<file path="config.mk">
export PLATFORM = asap7
export DESIGN_NAME = quad_encoder_tx_flat
export DESIGN_NICKNAME = d
export VERILOG_FILES = /design/src/rtl/pong_pkg.sv /design/src/rtl/quad_encoder_tx_if.sv /design/src/rtl/quad_dwell_timer.sv /design/src/rtl/quad_encoder_tx.sv /design/src/flat_wrapper.sv
export SDC_FILE = /design/constraint.sdc
export NUM_CORES = 1
export LEC_CHECK = 0
export BUFFER_PORTS_ARGS = -buffer_cell BUFx2_ASAP7_75t_R
export CAP_MARGIN = 20
export CORE_MARGIN = 1
export CORE_UTILIZATION = 46
export CORNER = TC
export CTS_BUF_LIST = BUFx4_ASAP7_75t_R
export CTS_CLUSTER_SIZE = 14
export DETAILED_ROUTE_END_ITERATION = 10
export PLACE_DENSITY = 0.76
export RECOVER_POWER = 25
export SKIP_LAST_GASP = 1
export SLEW_MARGIN = 20
export SYNTH_ARGS = -nofsm -noshare
export SYNTH_HDL_FRONTEND = slang
export SYNTH_SLANG_ARGS = --single-unit
</file>
<file path="constraint.sdc">
# times in ps, capacitances in fF
create_clock -name clk -period 690 [get_ports clk]
set_input_delay 34.5 -clock clk [delete_from_list [all_inputs] [get_ports clk]]
set_output_delay 34.5 -clock clk [all_outputs]
set_load 0.5 [all_outputs]
</file>
<file path="src/rtl/pong_pkg.sv">
// ============================================================================
// Module : pong_pkg
// Brief  : Quadrature phase table and direction constants shared by the
//          paddle encoder and decoder paths.
// Rev    : 1.0 - initial release
// ============================================================================
`default_nettype none

package pong_pkg;

  localparam logic DIR_FWD = 1'b1;
  localparam logic DIR_REV = 1'b0;

  // {a,b} for phase index i sits at bits [2i+1:2i]: 0=00, 1=10, 2=11, 3=01
  localparam logic [7:0] QUAD_PHASE = 8'b01_11_10_00;

  typedef enum logic [0:0] {
    ST_IDLE = 1'b0,
    ST_RUN  = 1'b1
  } qe_state_t;

  function automatic logic [1:0] quad_phase(input logic [1:0] idx);
    return QUAD_PHASE[{idx, 1'b0} +: 2];
  endfunction

endpackage

`default_nettype wire

</file>
<file path="src/rtl/quad_encoder_tx_if.sv">
// ============================================================================
// Module : quad_encoder_tx_if
// Brief  : Command handshake and quadrature output bundle of the encoder.
// Rev    : 1.0 - initial release
// ============================================================================
`default_nettype none

interface quad_encoder_tx_if #(
  parameter int CNT_W = 10,
  parameter int POS_W = 10
);

  logic             step_valid;
  logic             step_ready;
  logic             step_dir;
  logic [CNT_W-1:0] step_count;
  logic             abort;
  logic             a;
  logic             b;
  logic             busy;
  logic             done;
  logic [POS_W-1:0] position;

  modport master (
    output step_valid, step_dir, step_count, abort,
    input  step_ready, a, b, busy, done, position
  );

  modport slave (
    input  step_valid, step_dir, step_count, abort,
    output step_ready, a, b, busy, done, position
  );

endinterface

`default_nettype wire

</file>
<file path="src/rtl/quad_dwell_timer.sv">
// ============================================================================
// Module : quad_dwell_timer
// Brief  : Down-counter timing the hold period of each A/B state.
// Rev    : 1.0 - initial release
// ============================================================================
`default_nettype none

module quad_dwell_timer #(
  parameter int DWELL_CYCLES = 4
) (
  input  wire logic clk,
  input  wire logic rst_n,
  input  wire logic i_clear,
  input  wire logic i_load,
  output logic      o_expire
);

  localparam int TW = $clog2(DWELL_CYCLES + 1);

  logic [TW-1:0] r_cnt;

  // Loading DWELL_CYCLES-1 on an edge makes expiry land on the last held cycle
  always_ff @(posedge clk) begin
    if (!rst_n || i_clear) begin
      r_cnt <= '0;
    end else if (i_load) begin
      r_cnt <= TW'(DWELL_CYCLES - 1);
    end else if (r_cnt != '0) begin
      r_cnt <= r_cnt - 1'b1;
    end
  end

  assign o_expire = (r_cnt == '0);

endmodule

`default_nettype wire

</file>
<file path="src/rtl/quad_encoder_tx.sv">
// ============================================================================
// Module : quad_encoder_tx
// Brief  : Quadrature encoder emitter: step commands in, dwell-paced Gray A/B out.
// Rev    : 1.0 - initial release
// ============================================================================
`default_nettype none

module quad_encoder_tx
  import pong_pkg::*;
#(
  parameter int DWELL_CYCLES = 4,
  parameter int CNT_W        = 10,
  parameter int POS_W        = 10
) (
  input  wire logic          clk,
  input  wire logic          rst_n,
  quad_encoder_tx_if.slave   bus
);

  qe_state_t        r_state;
  qe_state_t        w_state_nxt;
  logic [1:0]       r_phase;
  logic             r_a;
  logic             r_b;
  logic             r_dir;
  logic             r_done;
  logic [CNT_W-1:0] r_remain;
  logic [POS_W-1:0] r_pos;

  logic             w_accept;
  logic             w_edge;
  logic             w_edge_dir;
  logic             w_load;
  logic             w_clear;
  logic             w_done_nxt;
  logic             w_expire;
  logic [1:0]       w_phase_nxt;

  quad_dwell_timer #(
    .DWELL_CYCLES (DWELL_CYCLES)
  ) u_dwell (
    .clk      (clk),
    .rst_n    (rst_n),
    .i_clear  (w_clear),
    .i_load   (w_load),
    .o_expire (w_expire)
  );

  // The first edge of a command is emitted on the accept edge itself
  always_comb begin
    w_state_nxt = r_state;
    w_accept    = 1'b0;
    w_edge      = 1'b0;
    w_edge_dir  = r_dir;
    w_load      = 1'b0;
    w_clear     = 1'b0;
    w_done_nxt  = 1'b0;
    case (r_state)
      ST_IDLE: begin
        if (bus.step_valid && !bus.abort) begin
          w_accept = 1'b1;
          if (bus.step_count == '0) begin
            w_done_nxt = 1'b1;
          end else begin
            w_state_nxt = ST_RUN;
            w_edge      = 1'b1;
            w_edge_dir  = bus.step_dir;
            w_load      = 1'b1;
          end
        end
      end
      ST_RUN: begin
        if (bus.abort) begin
          w_state_nxt = ST_IDLE;
          w_done_nxt  = 1'b1;
          w_clear     = 1'b1;
        end else if (w_expire) begin
          if (r_remain == '0) begin
            w_state_nxt = ST_IDLE;
            w_done_nxt  = 1'b1;
          end else begin
            w_edge = 1'b1;
            w_load = 1'b1;
          end
        end
      end
      default: w_state_nxt = ST_IDLE;
    endcase
  end

  assign w_phase_nxt = (w_edge_dir == DIR_FWD) ? r_phase + 2'd1 : r_phase - 2'd1;

  always_ff @(posedge clk) begin
    if (!rst_n) begin
      r_state  <= ST_IDLE;
      r_phase  <= 2'd0;
      r_a      <= 1'b0;
      r_b      <= 1'b0;
      r_dir    <= DIR_FWD;
      r_done   <= 1'b0;
      r_remain <= '0;
      r_pos    <= '0;
    end else begin
      r_state <= w_state_nxt;
      r_done  <= w_done_nxt;
      if (w_accept) begin
        r_dir    <= bus.step_dir;
        r_remain <= bus.step_count - 1'b1;
      end else if (w_edge) begin
        r_remain <= r_remain - 1'b1;
      end
      if (w_edge) begin
        r_phase    <= w_phase_nxt;
        {r_a, r_b} <= quad_phase(w_phase_nxt);
        r_pos      <= (w_edge_dir == DIR_FWD) ? r_pos + 1'b1 : r_pos - 1'b1;
      end
    end
  end

  assign bus.step_ready = (r_state == ST_IDLE);
  assign bus.busy       = (r_state == ST_RUN);
  assign bus.done       = r_done;
  assign bus.a          = r_a;
  assign bus.b          = r_b;
  assign bus.position   = r_pos;

endmodule

`default_nettype wire

</file>
<file path="src/flat_wrapper.sv">
// flat-port wrapper written by rule: the top's interface ports become plain ports
module quad_encoder_tx_flat import pong_pkg::*;
#(
  parameter int DWELL_CYCLES = 4,
  parameter int CNT_W        = 10,
  parameter int POS_W        = 10
)
  (clk, rst_n, bus_step_valid, bus_step_dir, bus_step_count, bus_abort, bus_step_ready, bus_a, bus_b, bus_busy, bus_done, bus_position);
  quad_encoder_tx_if #(.CNT_W(CNT_W), .POS_W(POS_W)) bus_i ();
  input  wire logic clk;
  input  wire logic rst_n;
  input wire logic [$bits(bus_i.step_valid)-1:0] bus_step_valid;
  input wire logic [$bits(bus_i.step_dir)-1:0] bus_step_dir;
  input wire logic [$bits(bus_i.step_count)-1:0] bus_step_count;
  input wire logic [$bits(bus_i.abort)-1:0] bus_abort;
  output wire logic [$bits(bus_i.step_ready)-1:0] bus_step_ready;
  output wire logic [$bits(bus_i.a)-1:0] bus_a;
  output wire logic [$bits(bus_i.b)-1:0] bus_b;
  output wire logic [$bits(bus_i.busy)-1:0] bus_busy;
  output wire logic [$bits(bus_i.done)-1:0] bus_done;
  output wire logic [$bits(bus_i.position)-1:0] bus_position;
  assign bus_i.step_valid = bus_step_valid;
  assign bus_i.step_dir = bus_step_dir;
  assign bus_i.step_count = bus_step_count;
  assign bus_i.abort = bus_abort;
  assign bus_step_ready = bus_i.step_ready;
  assign bus_a = bus_i.a;
  assign bus_b = bus_i.b;
  assign bus_busy = bus_i.busy;
  assign bus_done = bus_i.done;
  assign bus_position = bus_i.position;
  quad_encoder_tx #(.DWELL_CYCLES(DWELL_CYCLES), .CNT_W(CNT_W), .POS_W(POS_W)) u_core (.clk(clk), .rst_n(rst_n), .bus(bus_i));
endmodule
</file>
==> impl_metrics.json, run 1 <==
{
  "hp-class": "in2reg",
  "clk_path_buf_depth": 2,
  "synth_area_leaders": "DFFHQNx1 (28%), AND2x2 (7.3%), XNOR2x2 (6.9%)",
  "layout.cells.non_filler": 330,
  "grt_usage_pct": 7.22,
  "required_ps": 733,
  "fmax_ghz": 1.98,
  "grt_pass1_wl_um": 937,
  "syn2layout_area_growth_pct": 11.1,
  "tritoncts": "built",
  "ir_worst_vdd_mv": 1.06,
  "placed_area_um2": 32.7,
  "clkSlewWorstSetupHoldPaths_ps": 21,
  "rsz0062_at_grt": "false",
  "ys_ff_latch": 29,
  "min_from": "bus_step_count[9]",
  "worst_pin_slew_ps": 152,
  "layout-drive-gt1-share_pct": 39.3,
  "dpl.hpwl_um": 419,
  "synth-seq-area-share_pct": 28.2,
  "ios": 30,
  "wire_per_inst_um": 1.71,
  "ctsHoldBuffers": 0,
  "seq_area_um2": 8.46,
  "coreArea_um2": 63.0,
  "drt_iter0_drc": 54,
  "max_cap_violations": 0,
  "r2r_slack_ps": 185,
  "drc": 0,
  "outcome": "complete, no violations",
  "crit_chain": "AND3x1 > NAND3x1 > NAND2x1 > INVx1 > FAx1 > INVx1 > AND2x2 > OA211x2 > OA21x2 > XNOR2x2 > AND2x2",
  "slew_viol_final": 0,
  "diodes": 0,
  "via_per_inst": 6.82,
  "multiInputGateArea_um2": 19.0,
  "cts_resized": 0,
  "path_class": "reg2reg",
  "globalplace.congestion": 0.566,
  "vias": 2250,
  "crit_arrival_ps": 548,
  "first_global_vias": 2137,
  "critPathCaptureType": "register",
  "synth-compound-area-share_pct": 23.1,
  "synth_top_flop_cell": "DFFHQNx1",
  "relSlewSlack_pct": 52.6,
  "r2r-start": "u_core.bus.busy",
  "synth_top_area_cell": "DFFHQNx1",
  "m2_length_um": 207,
  "r2r_end": "u_core.bus.position[4]",
  "synthTopCellsByCount": "INVx1 (30), DFFHQNx1 (29), AND2x2 (25)",
  "dpl.cell_count": 322,
  "wirelength_um": 563,
  "die_h_um": 10.1,
  "root_buffer": "BUFx4",
  "ant_nets": 0,
  "grt_overflow": 0,
  "start_util_pct": 47.7,
  "finClkSkew_ps": 3.61,
  "cp_max_fo": 20,
  "hold_path_depth": 3,
  "fin_tns_setup_ps": 0,
  "synth_fa_ha_area_share_pct": 0.680,
  "final_cell_area_um2": 33.4,
  "dr.pass1.iters": 3,
  "hold_viol_final": 0,
  "fillers": 360,
  "clock-sinks": 29,
  "synth.most_common_cell": "INVx1",
  "portBuffers": 29,
  "p_per_area_mw_per_mm2": 4220,
  "core.rowCount": 29,
  "finalCritPeriodShare_pct": 73.2,
  "cts_setup_buffers": 0,
  "synthCells": 249,
  "power.leakage_nw": 29.6,
  "synth_xor_area_share_pct": 9.71,
  "slowest_delay_ps": 102,
  "yosys.area_share.simple_pct": 29.8,
  "die_x_um": 10.1,
  "min_delay_worst_endpoint": "u_core.r_remain[9]",
  "syn_area_um2": 30.0,
  "yosysWarnings": 1,
  "synthArstFlopShare_pct": 0,
  "critical-path-slowest-cell": "AND3x1",
  "grt_max_degree": 30,
  "die-area_um2": 102,
  "yosysTopAreaCellShare_pct": 28.2,
  "synth_comb_area_leader": "simple AND/OR/NAND/NOR gates",
  "ys_types": 34,
  "cts-htree-levels": 2,
  "fin_crit_ps": 505,
  "startpoint_type": "register",
  "dr_wl_m4_um": 50,
  "wl_m3_um": 282,
  "insertion_delay_ps": 54,
  "synth_fp_nets": 265,
  "syn_area_per_cell_um2": 0.121,
  "setup_viol": 0,
  "ff2ff_path_depth": 11,
  "cts_buffers": 5,
  "nNetsFinal": 287
}
-- per-stage QoR --
stage | hold slack [ps] | setup WS, ps | power, mW | util (%)
after floorplan | 60.9 | 277 | 0.105 | -
after global placement | 64.6 | 195 | 0.110 | 51.9
after detailed placement | 65.4 | 185 | 0.110 | 51.9
after CTS | 21.5 | 187 | 0.141 | 53.0
after global routing | 20.6 | 168 | 0.145 | 53.0
final | 21.1 | 185 | 0.141 | 53.0
-- where the power goes --
group	switching, mW	internal, mW
clock network	0.0183	0.0142
registers	0.00496	0.0555
logic	0.0223	0.0255
total	0.0455	0.0952
-- placed cells by master, fill, tap and decap left out, drive strengths merged, types with 3 or more instances in the layout --
cell	Yosys	final
INV	31	34
BUF	14	34
DFFHQN	29	29
AND2	25	25
AO21	20	20
OA21	15	15
XNOR2	15	15
AND4	11	11
OR3	11	11
AND3	10	10
NAND2	8	8
OAI21	8	8
NOR2	7	7
OR4	6	6
OA211	6	6
OR2	4	4
NAND3	3	3
AND5	3	3
AO22	3	3
AOI21	3	3
XOR2	3	3
OR5	3	3
-- logic make-up after synthesis --
group,count (synthesis)
AOI/OAI and AO/OA,63
xor gates and xnor gates,18
adders and majority gates,1
buffers and inverters,45
DFF,29
and+or+nand+nor,93
-- registers in the layout (all words and copies together), names as in the netlist --
name,cells
u_core.bus.position,10
u_core.bus.busy,1
u_core.r_phase,2
u_core.r_remain,10
u_core.r_dir,1
u_core.u_dwell.r_cnt,3
u_core.bus.a,1
u_core.bus.done,1
-- worst max path at each step --
stage / from / end / slack, ps / depth (start not counted)
floorplan: u_core.bus.busy / u_core.bus.position[4] / 277 / 13
global placement: u_core.bus.busy / u_core.bus.position[4] / 195 / 11
detailed placement: u_core.bus.busy / u_core.bus.position[4] / 185 / 11
CTS: u_core.bus.busy / u_core.bus.position[4] / 187 / 11
global route: u_core.bus.busy / u_core.bus.position[4] / 168 / 11
finish: u_core.bus.busy / u_core.bus.position[4] / 185 / 11
-- cell type report --
cell class,instances,share of cell area (%)
clock buffer,5,1.53
clock inverter,3,0.524
inverter,31,4.24
multi-input combinational,175,56.9
sequential,29,25.3
tap,58,5.07
timing repair buffer,29,6.34
-- layer usage --
layer  GRT usage (%)  vias up  share of wire, %
M1                 -      902                 -
M2              15.1     1183                37
M3              15.0      143                50
M4              2.51       22               8.9
M5              2.45        0               3.9
M6                 0        0                 0
M7                 0        -                 0
-- worst max-delay path: cells and delay by family, from the launching register on --
family	cells	cell delay (ps)
and+or+nand+nor	5	224
DFF	1	96
AOI/OAI and AO/OA	2	60
buffers and inverters	2	47
adders and majority gates	1	37
xor gates and xnor gates	1	28
Power figures use the tool's default switching activity.
==> inputs of run 2 (changes only) <==
--- a/config.mk
+++ b/config.mk
@@ -5,6 +5,7 @@
 export SDC_FILE = /design/constraint.sdc
 export NUM_CORES = 1
 export LEC_CHECK = 0
+export ABC_AREA = 1
 export BUFFER_PORTS_ARGS = -buffer_cell BUFx2_ASAP7_75t_R
 export CAP_MARGIN = 20
 export CORE_MARGIN = 1
==> constraint.sdc (replaced) <==
# times in ps, capacitances in fF
create_clock -name clk -period 491 [get_ports clk]
set_input_delay 24.55 -clock clk [delete_from_list [all_inputs] [get_ports clk]]
set_output_delay 24.55 -clock clk [all_outputs]
set_load 0.5 [all_outputs]
==> run 2 against run 1 <==
Net effect:
- utilization increased by 1.4 points
- worst hold slack worse by 16 ps
- synthesized area grew 9.2%
- cell count increased by 14%
- clock skew down 1.0 ps
- cell area increased by 11%
- via count rose by 5.3%
- sequential power up 45%
- clock-buffer cell count rose by 1
- largest cell class unchanged
- die area rose by 7.3%
==> impl_metrics.json, run 2 <==
{
  "outcome": "complete, no violations",
  "syn_area_per_cell_um2": 0.115,
  "crit_start": "u_core.bus.busy",
  "power.leakage_nw": 30.9,
  "wl_m3_um": 277,
  "ctsHoldBuffers": 0,
  "dr_wl_m4_um": 42,
  "layout-drive-gt1-share_pct": 34.8,
  "max_cap_violations": 0,
  "yosysTopAreaCellShare_pct": 25.8,
  "synth-seq-area-share_pct": 25.8,
  "cp_max_fo": 18,
  "p_per_area_mw_per_mm2": 6170,
  "clk_path_buf_depth": 2,
  "worst_pin_slew_ps": 103,
  "final_core_util_pct": 54.4,
  "root_buffer": "BUFx4",
  "grt_overflow": 0,
  "clock-sinks": 29,
  "final_cell_area_um2": 36.9,
  "hold_viol_final": 0,
  "ys_types": 29,
  "fillers": 393,
  "dr.pass1.iters": 4,
  "finClkSkew_ps": 2.56,
  "insertion_delay_ps": 54,
  "seq_area_um2": 8.46,
  "coreArea_um2": 67.8,
  "synth_top_area_cell": "DFFHQNx1",
  "yosysWarnings": 1,
  "layout_common_cells": "INVx1 (48), OA21x2 (41), NAND2x1 (29), BUFx2 (29), DFFHQNx1 (29)",
  "portBuffers": 29,
  "ff2ff_path_depth": 11,
  "finalCritPeriodShare_pct": 85.3,
  "ys_ff_latch": 29,
  "vias": 2369,
  "nNetsFinal": 331,
  "cts_setup_buffers": 0,
  "synthArstFlopShare_pct": 0,
  "ant_nets": 0,
  "multiInputGateArea_um2": 21.4,
  "wirelength_um": 569,
  "drc": 0,
  "synth.most_common_cell": "INVx1",
  "core.rowCount": 30,
  "hp-class": "in2reg",
  "tritoncts": "built",
  "cts-htree-levels": 2,
  "dpl.hpwl_um": 459,
  "fin_tns_setup_ps": 0,
  "synth_fp_nets": 301,
  "crit_arrival_ps": 461,
  "die_h_um": 10.4,
  "syn2layout_area_growth_pct": 12.5,
  "ios": 30,
  "drt_iter0_drc": 38,
  "wire_per_inst_um": 1.51,
  "startpoint_type": "register",
  "synth_area_leaders": "DFFHQNx1 (26%), OA21x2 (13%), AOI21x1 (8.5%)",
  "fin_crit_ps": 419,
  "design_power_total_mw": 0.228,
  "grt_pass1_wl_um": 985,
  "path_class": "reg2reg",
  "ir_worst_vdd_mv": 1.33,
  "diodes": 0,
  "cts_resized": 0,
  "placed_area_um2": 36.2,
  "relSlewSlack_pct": 67.8,
  "syn_area_um2": 32.8,
  "grt_usage_pct": 6.84,
  "synthTopCellsByCount": "INVx1 (47), OA21x2 (41), DFFHQNx1 (29), NAND2x1 (29), AOI21x1 (24)",
  "slew_viol_final": 0,
  "setup_viol": 0,
  "via_per_inst": 6.30,
  "rsz0062_at_grt": "false",
  "die-area_um2": 109,
  "synth_top_flop_cell": "DFFHQNx1",
  "globalplace.congestion": 0.550,
  "final_common_cell": "INVx1",
  "start_util_pct": 48.4,
  "pre_cts_ws_ps": 72.6,
  "first_global_vias": 2262,
  "die_x_um": 10.4,
  "grt_max_degree": 20,
  "r2r_slack_ps": 72,
  "m2_length_um": 235,
  "required_ps": 533,
  "critPathCaptureType": "register",
  "layout_setup_ws_ps": 72.4,
  "r2r_end": "u_core.bus.position[8]",
  "clkSlewWorstSetupHoldPaths_ps": 20,
  "cts_buffers": 5,
  "r2r-start": "u_core.bus.busy",
  "setup.worst_path.end": "u_core.bus.position[8]",
  "fmax_ghz": 2.39,
  "synthCells": 285
}
-- run 2: cell count changes in the layout (fill, tap and decap cells not counted), moves of 5 or more --
| cell | delta |
|---|---|
| AND4x1 | -11 |
| XNOR2x2 | -8 |
| INVx1 | +18 |
| OR3x1 | -9 |
| AOI21x1 | +21 |
| NAND2x1 | +21 |
| AND2x2 | -22 |
| OAI21x1 | +15 |
| OA21x2 | +26 |
| AND3x1 | -5 |
| NOR2x1 | +10 |
| XOR2x2 | +5 |
-- run 2: kinds of logic after synthesis --
family          Yosys count  synth area share, %
buf+inv                  58                 8.80
flops                    29                 25.8
simple gates             74                 22.5
fa+ha+maj                 1                0.622
xor+xnor                 14                 6.89
compound gates          109                 35.4
-- run 2: how the worst min path moves through the flow --
stage / cells past startpoint / end / from
3_3_place_gp: 4 / u_core.r_remain[0] / bus_step_count[0]
6_report: 4 / u_core.r_remain[0] / bus_step_count[0]
5_1_grt: 4 / u_core.r_remain[0] / bus_step_count[0]
2_1_floorplan: 3 / u_core.r_remain[0] / bus_step_count[0]
4_1_cts: 4 / u_core.r_remain[0] / bus_step_count[0]
3_5_place_dp: 4 / u_core.r_remain[0] / bus_step_count[0]
-- run 2: metal layers --
layer,share of wire [%],track usage (%),vias to the layer above
M7,0,0,-
M6,0,0,0
M5,2.3,2.06,0
M4,7.4,2.28,16
M3,49,13.6,110
M2,41,15.3,1259
M1,-,-,984
-- run 2: critical path, cell delays in order, from the launching register on --
cell,delay [ps]
DFFHQNx1,70
AND3x4,53
OAI21x1,37
NOR2x2,36
NOR2x2,39
FAx1,43
INVx1,22
AO21x1,28
OAI21x1,18
AOI21x1,18
OR2x2,26
AOI21x1,11
-- run 2: stage by stage --
| step | cells | hold WS [ps] |
|---|---|---|
| floorplan | 285 | 42.9 |
| finish | 376 | 5.07 |
| CTS | 376 | 4.04 |
| detailed placement | 368 | 64.6 |
| global placement | 368 | 63.7 |
| global route | 376 | 5.64 |
-- run 2: layout make-up --
| cell class | instances | area share [%] |
|---|---|---|
| Clock buffer | 6 | 1.66 |
| Clock inverter | 2 | 0.316 |
| Inverter | 51 | 6.21 |
| Multi-Input combinational cell | 198 | 58.2 |
| Sequential cell | 29 | 22.9 |
| Tap cell | 60 | 4.74 |
| Timing Repair Buffer | 30 | 5.97 |
-- run 2: where the power goes --
group	switching [mW]	total (mW)	internal, mW
clock	0.0257	0.0487	0.0230
sequential	0.00697	0.0875	0.0805
combinational	0.0489	0.0915	0.0426
total	0.0816	0.228	0.146
==> inputs of run 3 (changes only) <==
--- a/config.mk
+++ b/config.mk
@@ -5,7 +5,6 @@
 export SDC_FILE = /design/constraint.sdc
 export NUM_CORES = 1
 export LEC_CHECK = 0
-export ABC_AREA = 1
 export BUFFER_PORTS_ARGS = -buffer_cell BUFx2_ASAP7_75t_R
 export CAP_MARGIN = 20
 export CORE_MARGIN = 1
@@ -14,6 +13,7 @@
 export CTS_BUF_LIST = BUFx4_ASAP7_75t_R
 export CTS_CLUSTER_SIZE = 14
 export DETAILED_ROUTE_END_ITERATION = 10
+export HOLD_SLACK_MARGIN = 12.0
 export PLACE_DENSITY = 0.76
 export RECOVER_POWER = 25
 export SKIP_LAST_GASP = 1
==> run 3 against run 2 <==
Net effect:
- register-to-register slack worse by 13 ps
- first-iteration DRC count increased by 45%
- sequential share of layout area grew 2.3 points
- sequential cell count unchanged
- setup slack lost 13 ps
- highest routed layer unchanged
- critical endpoint is now u_core.bus.position[6]
- clock power is essentially flat
==> impl_metrics.json, run 3 (synthesis results as in run 1) <==
{
  "dr.pass1.iters": 2,
  "fmax_ghz": 2.32,
  "p_comb_share_pct": 33.4,
  "crit_arrival_ps": 475,
  "power.leakage_nw": 29.9,
  "grt_max_degree": 30,
  "ant_nets": 0,
  "design_power_total_mw": 0.201,
  "globalplace.congestion": 0.550,
  "layout_common_cells": "INVx1 (30), BUFx2 (30), DFFHQNx1 (29)",
  "seqPwrFrac_pct": 42.4,
  "via_per_inst": 6.82,
  "diodes": 0,
  "cts-htree-levels": 2,
  "nNetsFinal": 289,
  "max_cap_violations": 0,
  "cp_max_fo": 10,
  "core.rowCount": 29,
  "final_cell_area_um2": 33.6,
  "finalCritPeriodShare_pct": 87.9,
  "layout-drive-gt1-share_pct": 39.8,
  "drc": 0,
  "clk_path_buf_depth": 2,
  "fin_crit_ps": 432,
  "syn2layout_area_growth_pct": 11.7,
  "coreArea_um2": 63.0,
  "power.net_switching_mw": 0.0635,
  "required_ps": 534,
  "startpoint_type": "register",
  "drt_iter0_drc": 55,
  "multiInputGateArea_um2": 19.0,
  "critical-path-slowest-cell": "DFFHQNx1",
  "tritoncts": "built",
  "insertion_delay_ps": 54,
  "grt_pass1_wl_um": 904,
  "first_global_vias": 2064,
  "crit_family": "simple AND/OR/NAND/NOR gates",
  "ios": 30,
  "fillers": 339,
  "hp-class": "in2reg",
  "wirelength_um": 554,
  "path_class": "reg2reg",
  "clkSlewWorstSetupHoldPaths_ps": 20,
  "relSlewSlack_pct": 66.7,
  "worst-path-buf-inv": 2,
  "worst_pin_slew_ps": 107,
  "switching_share_pct": 31.7,
  "start_util_pct": 47.7,
  "p_int_mw": 0.137,
  "cts_resized": 0,
  "finClkSkew_ps": 2.73,
  "setup_viol": 0,
  "fin_tns_setup_ps": 0,
  "r2r_slack_ps": 59,
  "rsz0062_at_grt": "false",
  "outcome": "complete, no violations",
  "die_h_um": 10.1,
  "ir_worst_vdd_mv": 1.34,
  "die_x_um": 10.1,
  "critPathCaptureType": "register",
  "vias": 2264,
  "cts_buffers": 5,
  "grt_overflow": 0,
  "p_per_area_mw_per_mm2": 5980,
  "hold_viol_final": 0,
  "wire_per_inst_um": 1.67,
  "portBuffers": 29,
  "slowest_delay_ps": 98,
  "clock-sinks": 29,
  "clockPowerShare_pct": 24.2,
  "grt_usage_pct": 6.99,
  "seq_area_um2": 8.46,
  "placed_area_um2": 32.8,
  "root_buffer": "BUFx4",
  "die-area_um2": 102,
  "slew_viol_final": 0,
  "dpl.hpwl_um": 402,
  "crit_chain": "AND3x1 > AO21x1 > NAND2x1 > INVx1 > FAx1 > INVx1 > AND2x2 > AND4x1 > AO22x1 > AND3x1 > OA21x2"
}
run 3: cell types whose count changed in the layout (fill, tap and decap cells not counted), sizes merged, moves of 10 or more:
cell   before  now
OR3         1   11
AND2        5   25
INV        53   33
AOI21      24    3
NOR2       19    7
OAI21      23    8
OA21       41   15
NAND2      30    8
AND4        0   11
XNOR2       5   15
run 3: area by class of cell:
type,count,area share (%)
Inverter,31,4.21
Clock buffer,6,1.82
Clock inverter,2,0.348
Sequential cell,29,25.2
Tap cell,58,5.04
Multi-Input combinational cell,175,56.6
Timing Repair Buffer,31,6.78
run 3: worst paths after layout:
check | from | endpoint | depth (start not counted)
setup / recovery | u_core.bus.busy | u_core.bus.position[6] | 11
hold / removal | bus_step_count[7] | u_core.r_remain[7] | 4
setup reg to reg | u_core.bus.busy | u_core.bus.position[6] | 11
hold reg to reg | u_core.r_dir | u_core.r_dir | 2
run 3: power groups by stage:
stage / clock network [mW] / logic, mW / registers [mW]
2_1_floorplan: 0 / 0.0614 / 0.0860
3_3_place_gp: 0 / 0.0665 / 0.0877
3_5_place_dp: 0 / 0.0669 / 0.0877
4_1_cts: 0.0489 / 0.0672 / 0.0850
5_1_grt: 0.0510 / 0.0702 / 0.0854
6_report: 0.0486 / 0.0670 / 0.0850
run 3: timing repair:
| item | 4_1_cts | 5_1_grt |
|---|---|---|
| hold endpoints to repair | 1 | 0 |
| setup buffers | 0 | 0 |
| hold buffers | 1 | 0 |
run 3: metal layers:
| metal | GRT usage, % | part of all wire [%] | wire length (µm) |
|---|---|---|---|
| M4 | 2.35 | 8.8 | 49 |
| M3 | 13.4 | 47 | 261 |
| M7 | 0 | 0 | 0 |
| M5 | 3.17 | 4.3 | 24 |
| M6 | 0 | 0 | 0 |
| M2 | 15.3 | 40 | 219 |
run 3: worst register-to-register path: stages, from the launching register on:
cell      delay, ps
DFFHQNx1         98
AND3x1           51
AO21x1           37
NAND2x1          26
INVx1            28
FAx1             32
INVx1            21
AND2x2           26
AND4x1           30
AO22x1           27
AND3x1           26
OA21x2           21
run 3: stage by stage:
step | setup slack (ps) | cells | utilization [%] | hold WS, ps
3_5_place_dp | 46.5 | 323 | 52.0 | 65.6
3_3_place_gp | 52.7 | 323 | 52.0 | 65.1
2_1_floorplan | 77.8 | 249 | - | 50.9
4_1_cts | 58.8 | 332 | 53.3 | 15.2
6_report | 59.4 | 332 | 53.3 | 16.0
5_1_grt | 45.9 | 332 | 53.3 | 15.5
